**src/rtl/if_fetch_unit_if.sv**
```systemverilog
// Instruction-memory request/ack bus between the fetch unit (master) and imem (slave).
interface if_fetch_unit_if #(
    parameter int ADDR_WIDTH = 16,
    parameter int INST_WIDTH = 16
);
    logic                  req;
    logic [ADDR_WIDTH-1:0] addr;
    logic                  ack;
    logic [INST_WIDTH-1:0] data;

    modport master (output req, addr, input ack, data);
    modport slave  (input req, addr, output ack, data);
endinterface

```
**src/rtl/if_fetch_unit.sv**
```systemverilog
// Instruction fetch stage: one outstanding imem request, registered output to decode
// with a single-entry skid buffer, flush kill and a sticky wait-timeout flag.
module if_fetch_unit #(
    parameter int ADDR_WIDTH = 16,
    parameter int INST_WIDTH = 16,
    parameter int TIMEOUT    = 15,
    parameter int CNT_WIDTH  = 4
) (
    input  logic                  clk_i,
    input  logic                  rst_i,
    input  logic [ADDR_WIDTH-1:0] pc_i,
    input  logic                  flush_i,
    input  logic [5:0]            stall_i,
    if_fetch_unit_if.master       imem,
    output logic [INST_WIDTH-1:0] inst_o,
    output logic [ADDR_WIDTH-1:0] inst_pc_o,
    output logic                  inst_valid_o,
    output logic                  stallreq_o,
    output logic                  err_o
);
    typedef enum logic [1:0] {IDLE, WAIT, DROP, HOLD} state_t;

    localparam logic [CNT_WIDTH-1:0] TMO = CNT_WIDTH'(TIMEOUT);

    state_t                state, state_nxt;
    logic                  free, fetch_done, waiting;
    logic                  issue, retire, load_mem, load_skid, skid_wr;
    logic [INST_WIDTH-1:0] skid_data;
    logic [ADDR_WIDTH-1:0] skid_addr;
    logic [CNT_WIDTH-1:0]  cnt, cnt_inc;
    logic                  unused_stall;

    assign unused_stall = ^{stall_i[5], stall_i[3:0]};

    assign free       = !inst_valid_o || !stall_i[4];
    assign fetch_done = (state == WAIT) && imem.ack && !flush_i;
    // Dropped during flush so the redirect target can load into the PC.
    assign stallreq_o = !fetch_done && !flush_i;
    assign waiting    = ((state == WAIT) || (state == DROP)) && !imem.ack;
    assign cnt_inc    = (cnt == TMO) ? cnt : cnt + 1'b1;

    always_ff @(posedge clk_i) begin
        if (rst_i) state <= IDLE;
        else       state <= state_nxt;
    end

    always_comb begin
        state_nxt = state;
        issue     = 1'b0;
        retire    = 1'b0;
        load_mem  = 1'b0;
        load_skid = 1'b0;
        skid_wr   = 1'b0;
        case (state)
            IDLE: if (!flush_i) begin
                issue     = 1'b1;
                state_nxt = WAIT;
            end
            WAIT: begin
                if (imem.ack) begin
                    retire = 1'b1;
                    if (flush_i) state_nxt = IDLE;
                    else if (free) begin
                        load_mem  = 1'b1;
                        state_nxt = IDLE;
                    end else begin
                        skid_wr   = 1'b1;
                        state_nxt = HOLD;
                    end
                end else if (flush_i) begin
                    state_nxt = DROP;
                end
            end
            // Request already on the bus must still complete; its data is thrown away.
            DROP: if (imem.ack) begin
                retire    = 1'b1;
                state_nxt = IDLE;
            end
            HOLD: begin
                if (flush_i) state_nxt = IDLE;
                else if (free) begin
                    load_skid = 1'b1;
                    state_nxt = IDLE;
                end
            end
            default: state_nxt = IDLE;
        endcase
    end

    always_ff @(posedge clk_i) begin
        if (rst_i) begin
            imem.req     <= 1'b0;
            imem.addr    <= '0;
            inst_o       <= '0;
            inst_pc_o    <= '0;
            inst_valid_o <= 1'b0;
            skid_data    <= '0;
            skid_addr    <= '0;
            cnt          <= '0;
            err_o        <= 1'b0;
        end else begin
            if (issue) begin
                imem.req  <= 1'b1;
                imem.addr <= pc_i;
            end else if (retire) begin
                imem.req  <= 1'b0;
            end

            if (skid_wr) begin
                skid_data <= imem.data;
                skid_addr <= imem.addr;
            end

            if (flush_i) begin
                inst_valid_o <= 1'b0;
            end else if (load_mem) begin
                inst_o       <= imem.data;
                inst_pc_o    <= imem.addr;
                inst_valid_o <= 1'b1;
            end else if (load_skid) begin
                inst_o       <= skid_data;
                inst_pc_o    <= skid_addr;
                inst_valid_o <= 1'b1;
            end else if (free) begin
                inst_valid_o <= 1'b0;
            end

            // Timeout only flags; the request stays up until memory answers.
            cnt <= waiting ? cnt_inc : '0;
            if (waiting && cnt_inc == TMO) err_o <= 1'b1;
        end
    end
endmodule

```
**src/flat_wrapper.sv**
```systemverilog
// flat-port wrapper written by rule: the top's interface ports become plain ports
module if_fetch_unit_flat 
#(
    parameter int ADDR_WIDTH = 16,
    parameter int INST_WIDTH = 16,
    parameter int TIMEOUT    = 15,
    parameter int CNT_WIDTH  = 4
)
  (clk_i, rst_i, pc_i, flush_i, stall_i, inst_o, inst_pc_o, inst_valid_o, stallreq_o, err_o, imem_req, imem_addr, imem_ack, imem_data);
  if_fetch_unit_if #(.ADDR_WIDTH(ADDR_WIDTH), .INST_WIDTH(INST_WIDTH)) imem_i ();
  input  logic clk_i;
  input  logic rst_i;
  input  logic [ADDR_WIDTH-1:0] pc_i;
  input  logic flush_i;
  input  logic [5:0] stall_i;
  output logic [INST_WIDTH-1:0] inst_o;
  output logic [ADDR_WIDTH-1:0] inst_pc_o;
  output logic inst_valid_o;
  output logic stallreq_o;
  output logic err_o;
  output wire logic [$bits(imem_i.req)-1:0] imem_req;
  output wire logic [$bits(imem_i.addr)-1:0] imem_addr;
  input wire logic [$bits(imem_i.ack)-1:0] imem_ack;
  input wire logic [$bits(imem_i.data)-1:0] imem_data;
  assign imem_req = imem_i.req;
  assign imem_addr = imem_i.addr;
  assign imem_i.ack = imem_ack;
  assign imem_i.data = imem_data;
  if_fetch_unit #(.ADDR_WIDTH(ADDR_WIDTH), .INST_WIDTH(INST_WIDTH), .TIMEOUT(TIMEOUT), .CNT_WIDTH(CNT_WIDTH)) u_core (.clk_i(clk_i), .rst_i(rst_i), .pc_i(pc_i), .flush_i(flush_i), .stall_i(stall_i), .imem(imem_i), .inst_o(inst_o), .inst_pc_o(inst_pc_o), .inst_valid_o(inst_valid_o), .stallreq_o(stallreq_o), .err_o(err_o));
endmodule
```
**config.mk**
```make
export PLATFORM = ihp-sg13g2
export DESIGN_NAME = if_fetch_unit_flat
export DESIGN_NICKNAME = d
export VERILOG_FILES = /design/src/rtl/if_fetch_unit_if.sv /design/src/rtl/if_fetch_unit.sv /design/src/flat_wrapper.sv
export SDC_FILE = /design/constraint.sdc
export NUM_CORES = 1
export LEC_CHECK = 0
export BUFFER_PORTS_ARGS = -buffer_cell sg13g2_buf_2
export CAP_MARGIN = 20
export CELL_PAD_IN_SITES_DETAIL_PLACEMENT = 1
export CELL_PAD_IN_SITES_GLOBAL_PLACEMENT = 2
export CORE_ASPECT_RATIO = 1.5
export CORE_UTILIZATION = 31
export DETAILED_ROUTE_END_ITERATION = 7
export GPL_TIMING_DRIVEN = 1
export MAX_ROUTING_LAYER = Metal4
export PLACE_DENSITY = 0.71
export SLEW_MARGIN = 20
export SYNTH_ARGS = -nofsm -noshare
export SYNTH_HDL_FRONTEND = slang
export SYNTH_SLANG_ARGS = --single-unit
```
**constraint.sdc**
```tcl
create_clock -name clk_i -period 1.94 [get_ports clk_i]
set_clock_uncertainty 0.1 [all_clocks]
set_input_delay 0.097 -clock clk_i [delete_from_list [all_inputs] [get_ports clk_i]]
set_output_delay 0.097 -clock clk_i [all_outputs]
set_load 0.05 [all_outputs]
```
==> results of run 1 <==
-- worst min-delay path: cells and delay by family --
family          cells  cell delay, ps
compound gates      2             170
buf+inv             1             100
-- flip-flops by register name (all words and copies together) (netlist names) --
signal               count
u_core.skid_addr        16
u_core.cnt               4
u_core.imem.addr        16
u_core.inst_o           16
u_core.inst_pc_o        16
u_core.err_o             1
u_core.inst_valid_o      1
u_core.imem.req          1
u_core.skid_data        16
u_core.state             2
-- what timing repair did --
| item | 4_1_cts | 5_1_grt |
|---|---|---|
| resized for setup | 0 | 0 |
| hold buffers | 36 | 0 |
| endpoints found under the hold margin | 46 | 0 |
-- area by class of cell --
type                            instances  area (µm²)  share of cell area, %
Tie cell                               89         646                   5.99
Inverter                               37         201                   1.87
Sequential cell                        89        4360                   40.5
Clock buffer                           17         749                   6.95
Clock inverter                          7        38.1                  0.354
Timing Repair Buffer                  181        1830                   17.0
Multi-Input combinational cell        349        2950                   27.4
-- path summary, 6_finish.rpt --
kind / start / endpoint / slack [ps] / cells after the start
worst max-delay path: u_core.state[1]$_SDFFE_PP0P_ / u_core.inst_o[6]$_SDFFE_PP0P_ / 410 / 7
worst max register to register: u_core.state[1]$_SDFFE_PP0P_ / u_core.inst_o[6]$_SDFFE_PP0P_ / 410 / 7
worst min register to register: u_core.err_o$_SDFFE_PP0P_ / u_core.err_o$_SDFFE_PP0P_ / 200 / 2
worst min-delay path: imem_ack / u_core.state[0]$_SDFFE_PP0P_ / 10 / 3
-- cells in the mapped netlist (all sizes together) --
library cell / instances / area [µm²]
a21o: 2 / 25.4
a21oi: 90 / 816
and2: 2 / 18.1
buf: 39 / 356
dfrbpq: 89 / 4360
inv: 37 / 201
nand2: 132 / 958
nand2b: 1 / 9.07
nand3: 35 / 318
nand3b: 2 / 25.4
nand4: 1 / 10.9
nor2: 6 / 47.2
nor2b: 1 / 9.07
nor3: 5 / 52.6
o21ai: 36 / 327
or2: 35 / 318
tiehi: 1 / 7.26
xnor2: 1 / 14.5
-- placed cells by master, fill, tap and decap left out, types with 4 or more instances in the layout --
cell type      count
inv_1             44
nand2_1          132
or2_1             35
buf_1             50
nor3_1             4
dlygate4sd3_1     36
buf_2             93
buf_16            16
o21ai_1           36
dfrbpq_1          89
nand3_1           35
a21oi_1           90
tiehi             89
nor2_1             5
-- metal layers --
metal   wire length (µm)  vias to the layer above  share of wire (%)
Metal1                 -                     2153                  -
Metal2             10500                     1674                 59
Metal3              7160                        8                 40
Metal4                40                        0               0.23
Metal5                 0                        -                  0
-- cells by family (layout without fill, tap and decap cells) --
| logic type | Yosys count | count (layout) | share of synthesized area [%] |
|---|---|---|---|
| XOR/XNOR | 1 | 1 | 0.184 |
| buffers and inverters | 76 | 242 | 7.08 |
| other | 1 | 89 | 0.0922 |
| AND/OR/NAND/NOR | 220 | 220 | 22.4 |
| AO/OA/AOI/OAI | 128 | 128 | 14.8 |
| flip-flops | 89 | 89 | 55.4 |
-- report_power, final --
part	switching, µW	internal [µW]
logic	163	108
registers	16.8	2520
clock network	573	1240
-- metrics by stage --
stage	instances	cell area [µm²]	util (%)	total power (µW)	hold WS, ps
2_1_floorplan	603	8510	-	2690	102
3_3_place_gp	709	9400	37.6	2780	167
3_5_place_dp	709	9400	37.6	2780	171
4_1_cts	769	10800	43.1	4670	1.13
5_1_grt	769	10800	43.1	4770	27.4
6_report	769	10800	43.1	4620	14.8
==> impl_metrics.json, run 1 <==
{
  "status": "complete, but fails checks",
  "violations": "max-fanout violations",
  "cpMaxStageDelayCell": "or2_1",
  "layout-drive-gt1-share_pct": 14.8,
  "num-fill-cells": 1784,
  "remaining_drc_errors": 0,
  "coreArea_um2": 25000,
  "place_ws_ps": 398,
  "timing.final.crit_period_ps": 1530,
  "grt_max_degree": 17,
  "overflow": 0,
  "cp_data_required_time_ps": 2010,
  "wl_per_cell_um": 23.0,
  "antenna_found_initial": 0,
  "relSlewSlack_pct": 87.8,
  "fin_ws_ps": 413,
  "antennaDiodeCount": 0,
  "cts-root-buf": "buf_8",
  "firstDrtPassIters": 4,
  "synth_seq_cells": 89,
  "path_delay_family": "buffers and inverters",
  "dp_hpwl_um": 13800,
  "cts_setup_buffers": 0,
  "arrival_ps": 1590,
  "grt_pass1_vias": 4289,
  "hold_class": "in -> reg",
  "p_per_area_nw_per_um2": 429,
  "drt_first_iter_violations": 150,
  "die_area_um2": 38000,
  "cpPeakStageDelay_ps": 230,
  "setup.worst_path.class": "reg -> reg",
  "ctsHtreeMaxLevel": 4,
  "rsz0062_at_grt": "false",
  "synthesis.area_um2": 7870,
  "io_pins": 94,
  "cp-end-kind": "flip-flop",
  "tap_cells": 0,
  "grt_use_metal4_pct": 0,
  "setup_violations": 0,
  "drv_fanout": 1,
  "synth_warnings": 1,
  "worstPathMaxFanout": 8,
  "grt_use_total_pct": 9.13,
  "cts_buffer_depth": 2,
  "synthDistinctLibCells": 23,
  "drt_wl_total_um": 17700,
  "metal2_usage_pct": 17.8,
  "maxCapViolCount": 0,
  "synth_seq_area_share_pct": 55.4,
  "top_usage_layer": "Metal2",
  "ir_worst_vdd_mv": 4.25,
  "fin_crit_sh_pct": 78.7,
  "die_x_um": 165,
  "antenna_left": 0,
  "leakage_uw": 0.874,
  "fin_tns_setup_ps": 0,
  "path_buf_inv": 3,
  "start_kind": "flip-flop",
  "max_freq_ghz": 0.655,
  "tritoncts": "built",
  "syn_inst": 515,
  "cts_buffers": 17,
  "die_height_um": 230,
  "crit_top_cell": "buf_1",
  "path_clk_slew_ps": 30,
  "numPortBuffers": 88,
  "area_growth_pct": 36.9,
  "path_cells": "buf_1 -> o21ai_1 -> or2_1 -> buf_2 -> buf_1 -> nand2_1 -> a21oi_1",
  "insertion_delay_ps": 300,
  "rows": 51,
  "slew_viol_final": 0,
  "start_util_pct": 31.5,
  "final_nets": 806,
  "worst_pin_slew_ps": 305,
  "place_congestion": 0.655,
  "clock-sinks": 89,
  "finalHoldViolCount": 0,
  "metal3_usage_pct": 9.51,
  "grt_pass1_wl_um": 28100,
  "routed_via_density": 4.99,
  "syn_avg_cell_area_um2": 15.3,
  "num_vias": 3835
}
Power figures use the tool's default switching activity.
==> inputs of run 2 (changes only) <==
- ABC_AREA: not set -> 1
- PLACE_DENSITY: 0.71 -> 0.73
- clock period: 1.94 -> 1.3 ns (I/O delays scaled with it)
==> impl_metrics.json, run 2 <==
{
  "tritoncts": "built",
  "io_pins": 94,
  "firstDrtPassIters": 4,
  "num-fill-cells": 1618,
  "synthDistinctLibCells": 16,
  "drv_fanout": 1,
  "worst_pin_slew_ps": 206,
  "clock-sinks": 89,
  "relSlewSlack_pct": 91.8,
  "netlist_top_cells_count": "o21ai_1 (116), dfrbpq_1 (89), a21oi_1 (88)",
  "synth_warnings": 1,
  "multiInputGateArea_um2": 2430,
  "path_buf_inv": 4,
  "die_x_um": 160,
  "fin_crit_sh_pct": 92.1,
  "p_per_area_nw_per_um2": 835,
  "violations": "max-fanout violations",
  "num_vias": 3548,
  "timing.final.crit_period_ps": 1200,
  "drt_wl_total_um": 16500,
  "whs_path_depth": 5,
  "synth_ff_type": "dfrbpq_1",
  "synth_top_area_share_pct": 60.2,
  "slew_viol_final": 0,
  "area_growth_pct": 46.6,
  "cts_buffer_depth": 2,
  "status": "complete, but fails checks",
  "clkPwrFrac_pct": 30.8,
  "ir_worst_vdd_mv": 24.4,
  "syn_inst": 436,
  "max_freq_ghz": 0.835,
  "synthesis.area_um2": 7250,
  "synth_seq_area_share_pct": 60.2,
  "synth_seq_cells": 89,
  "rows": 49,
  "arrival_ps": 1280,
  "final_nets": 743,
  "die_height_um": 222,
  "start_kind": "input pin",
  "layout-drive-gt1-share_pct": 21.0,
  "setup_violations": 0,
  "coreArea_um2": 23000,
  "cts-root-buf": "buf_8",
  "seq_area_um2": 4360,
  "maxCapViolCount": 0,
  "routed_via_density": 5.03,
  "start_util_pct": 31.5,
  "rsz0062_at_grt": "true",
  "antennaDiodeCount": 0,
  "worstRegToRegCells": 5,
  "final_cell_mix": "o21ai_1 (116), buf_2 (99), tiehi (89)",
  "synth_most_common_cell": "o21ai_1",
  "place_congestion": 0.641,
  "ctsHtreeMaxLevel": 4,
  "hold_class": "in -> reg",
  "cpMaxStageDelayCell": "dlygate4sd3_1",
  "p_int_uw": 6650,
  "placed_area_um2": 9160,
  "ys_top_cells_by_area": "dfrbpq_1 (60%), o21ai_1 (15%), a21oi_1 (11%)",
  "leakage_uw": 0.781,
  "tap_cells": 0,
  "p_seq_share_pct": 48.9,
  "antenna_left": 0,
  "cp-end-kind": "flip-flop",
  "fin_util_pct": 46.1,
  "finalHoldViolCount": 0,
  "p_sw_uw": 2220,
  "overflow": 0,
  "mostFrequentLayoutCell": "o21ai_1",
  "remaining_drc_errors": 0,
  "wl_per_cell_um": 23.3,
  "syn_avg_cell_area_um2": 16.6,
  "yosysTopAreaCell": "dfrbpq_1",
  "numPortBuffers": 88,
  "path_cells": "dlygate4sd3_1 -> buf_2 -> inv_1 -> a21oi_1 -> nand2_1 -> a21oi_1 -> dlygate4sd3_1",
  "path_delay_family": "buffers and inverters",
  "setup.worst_path.class": "in -> reg",
  "worstPathMaxFanout": 5,
  "dp_hpwl_um": 13000,
  "insertion_delay_ps": 300,
  "fin_tns_setup_ps": 0,
  "worstSetupPathDepth": 7,
  "grt_pass1_vias": 4083,
  "grt_use_total_pct": 9.19,
  "cpPeakStageDelay_ps": 360,
  "final_area_um2": 10600,
  "grt_max_degree": 17,
  "cp_data_required_time_ps": 1380,
  "cts_buffers": 17,
  "die_area_um2": 35500,
  "swShare_pct": 25.1,
  "grt_pass1_wl_um": 26400,
  "antenna_found_initial": 0,
  "drt_first_iter_violations": 126,
  "power.share.combinational_pct": 20.4,
  "path_clk_slew_ps": 30
}
run 2: changes by cell type after synthesis, moves of 3 or more:
cell	delta
buf_8	-3
nand2_1	-100
nand3_1	-28
buf_1	-4
o21ai_1	+80
nand2b_1	+15
inv_1	+3
or2_1	-35
nor2b_1	+3
run 2: logic make-up after synthesis:
group,count (synthesis),synth area share [%]
AO/OA/AOI/OAI,204,25.5
buffers and inverters,72,6.33
flip-flops,89,60.2
other,1,0.100
AND/OR/NAND/NOR,70,7.86
run 2: stage by stage:
step                setup slack [ps]  std cells  power [µW]  hold slack (ps)
global placement                36.4        642        6080             90.5
floorplan                        150        524        5400             17.7
CTS                             9.05        702        8950             51.1
finish                           103        706        8870             86.5
detailed placement             -18.9        642        6110             93.7
global route                   -2.15        706        9260             86.9
run 2: worst paths after layout:
kind,startpoint,end,slack (ps)
min,flush_i,u_core.state[0]$_SDFFE_PP0P_,90
max reg2reg,u_core.state[1]$_SDFFE_PP0P_,u_core.inst_valid_o$_SDFFE_PP0P_,120
max,imem_ack,u_core.inst_valid_o$_SDFFE_PP0P_,100
min reg2reg,u_core.skid_data[4]$_SDFFE_PP0P_,u_core.skid_data[4]$_SDFFE_PP0P_,190
run 2: area by class of cell:
class,count,area share [%]
tie,89,6.08
clock buffer,17,7.06
timing repair buffer,188,20.2
multi-input combinational,274,22.9
sequential,89,41.1
clock inverter,7,0.359
inverter,42,2.29
run 2: worst register-to-register path, stage delays in order (launching register included):
cell           delay (ps)
dfrbpq_1              250
inv_1                  70
a21oi_1                70
nand2_1               130
a21oi_1                90
dlygate4sd3_1         360
run 2: repair_timing:
| item | in CTS | in global routing |
|---|---|---|
| pin swaps | 0 | 1 |
| setup buffers | 0 | 5 |
| hold buffers | 36 | 0 |
| gates resized for setup | 2 | 10 |
| hold endpoints to repair | 51 | 0 |
| setup endpoints to repair | 11 | 62 |
run 2: power by group through the flow:
stage	logic (µW)	registers, µW	clock network (µW)
2_1_floorplan	592	4810	0
6_report	1810	4340	2730
5_1_grt	1980	4370	2910
4_1_cts	1820	4340	2800
3_5_place_dp	1740	4370	0
3_3_place_gp	1720	4360	0
run 2: per-layer routing:
layer	up-vias	global-route usage [%]	wire, µm	share of wire [%]
Metal5	-	-	0	0
Metal1	2001	-	-	-
Metal3	6	8.97	6270	38
Metal4	0	0	18	0.11
Metal2	1541	18.7	10200	62
==> inputs of run 3 (changes only) <==
==> constraint.sdc (replaced) <==
create_clock -name clk_i -period 1 [get_ports clk_i]
set_clock_uncertainty 0.1 [all_clocks]
set_input_delay 0.15 -clock clk_i [delete_from_list [all_inputs] [get_ports clk_i]]
set_output_delay 0.15 -clock clk_i [all_outputs]
set_load 0.05 [all_outputs]
==> impl_metrics.json, run 3 (same netlist as run 2, synthesis figures left out) <==
{
  "status": "complete, but fails checks",
  "violations": "max-fanout violations, negative setup slack",
  "tap_cells": 0,
  "wl_per_cell_um": 23.2,
  "leakage_uw": 0.735,
  "num_vias": 3780,
  "cp-end-kind": "flip-flop",
  "setup.worst_path.class": "reg -> reg",
  "ir_worst_vdd_mv": 33.0,
  "total_power_uw": 12500,
  "insertion_delay_ps": 300,
  "worst_pin_slew_ps": 206,
  "grt_use_total_pct": 9.62,
  "fin_cells": 756,
  "die_x_um": 160,
  "power.share.combinational_pct": 25.7,
  "swShare_pct": 25.1,
  "placed_area_um2": 9530,
  "final_area_um2": 11800,
  "remaining_drc_errors": 0,
  "p_sw_uw": 3130,
  "cts-root-buf": "buf_8",
  "place_congestion": 0.637,
  "cp_data_required_time_ps": 1080,
  "finalHoldViolCount": 0,
  "fin_ws_ps": -161,
  "p_seq_share_pct": 45.2,
  "numPortBuffers": 88,
  "antenna_found_initial": 0,
  "tritoncts": "built",
  "ctsHtreeMaxLevel": 4,
  "layout-drive-gt1-share_pct": 29.1,
  "timing.final.crit_period_ps": 1160,
  "area_growth_pct": 63.1,
  "hold_class": "in -> reg",
  "start_kind": "flip-flop",
  "drv_fanout": 1,
  "maxCapViolCount": 0,
  "antenna_left": 0,
  "clock-sinks": 89,
  "slew_viol_final": 0,
  "die_area_um2": 35500,
  "dp_hpwl_um": 13100,
  "p_int_uw": 9340,
  "cts_buffer_depth": 2,
  "overflow": 0,
  "relSlewSlack_pct": 91.8,
  "firstDrtPassIters": 4,
  "fin_crit_sh_pct": 116,
  "rsz0062_at_grt": "true",
  "io_pins": 94,
  "drt_wl_total_um": 17500,
  "max_freq_ghz": 0.862,
  "coreArea_um2": 23000,
  "drt_first_iter_violations": 178,
  "placed_cells": 668,
  "whs_ps": 72.8,
  "path_clk_slew_ps": 30,
  "grt_pass1_vias": 4255,
  "p_per_area_nw_per_um2": 1060,
  "grt_max_degree": 17,
  "final_nets": 786,
  "arrival_ps": 1240,
  "routed_via_density": 5.00,
  "clkPwrFrac_pct": 29.2,
  "grt_pass1_wl_um": 27900,
  "antennaDiodeCount": 0,
  "mostFrequentLayoutCell": "o21ai_1",
  "rows": 49,
  "final_cell_mix": "o21ai_1 (116), buf_2 (109), tiehi (89)",
  "start_util_pct": 31.5,
  "worstPathMaxFanout": 4,
  "die_height_um": 222,
  "setup_violations": 89,
  "cts_buffers": 17
}
run 3: cell type report:
cell class	instances	area, µm²
multi-input combinational	274	2560
sequential	89	4370
fill	1537	11200
inverter	42	252
clock inverter	7	38.1
tie	89	646
timing repair buffer	231	3160
clock buffer	24	800
run 3: final timing paths:
path                            slack (ps)  depth (start not counted)                          endpoint                         start
worst max-delay path                  -160                          9      u_core.state[0]$_SDFFE_PP0P_  u_core.state[1]$_SDFFE_PP0P_
worst min-delay path                    70                          4  u_core.inst_valid_o$_SDFFE_PP0P_                    stall_i[4]
worst max register to register        -160                          9      u_core.state[0]$_SDFFE_PP0P_  u_core.state[1]$_SDFFE_PP0P_
worst min register to register         200                          2         u_core.err_o$_SDFFE_PP0P_     u_core.err_o$_SDFFE_PP0P_
run 3: power groups by stage:
stage               Sequential (µW)  Combinational, µW  Clock (µW)
CTS                            5640               3080        3710
floorplan                      6260                778           0
finish                         5630               3200        3640
global placement               5670               2440           0
global route                   5670               3450        3860
detailed placement             5680               2480           0
run 3: per-layer routing:
metal   routed length, µm  part of all wire [%]  vias up  track usage [%]
Metal3               7090                    40       12             10.2
Metal1                  -                     -     2102                -
Metal5                  0                     0        -                -
Metal4                 80                  0.46        0                0
Metal2              10300                    59     1666             18.4
run 3: worst max-delay path: stages, from the launching register on:
cell and delay, ps:
dfrbpq_2 210, buf_4 90, buf_8 70, nand2_2 30
inv_2 30, nor2_2 60, nand3_1 180, buf_1 120
nand3_1 50, nor2b_1 90
run 3: stage by stage:
step | utilization (%) | setup WS (ps) | setup TNS, ps
after floorplan | - | -40.8 | -1910
after global placement | 41.4 | -137 | -6050
after detailed placement | 41.4 | -130 | -6410
after CTS | 50.3 | -103 | -5270
after global routing | 51.3 | -209 | -12430
final | 51.3 | -161 | -6870
run 3: repair_timing:
action / CTS / global route
endpoints found under the hold margin: 47 / 0
pin swaps: 12 / 16
setup buffers: 17 / 12
endpoints found under the setup margin: 82 / 91
hold buffers: 33 / 0
resized for setup: 66 / 29
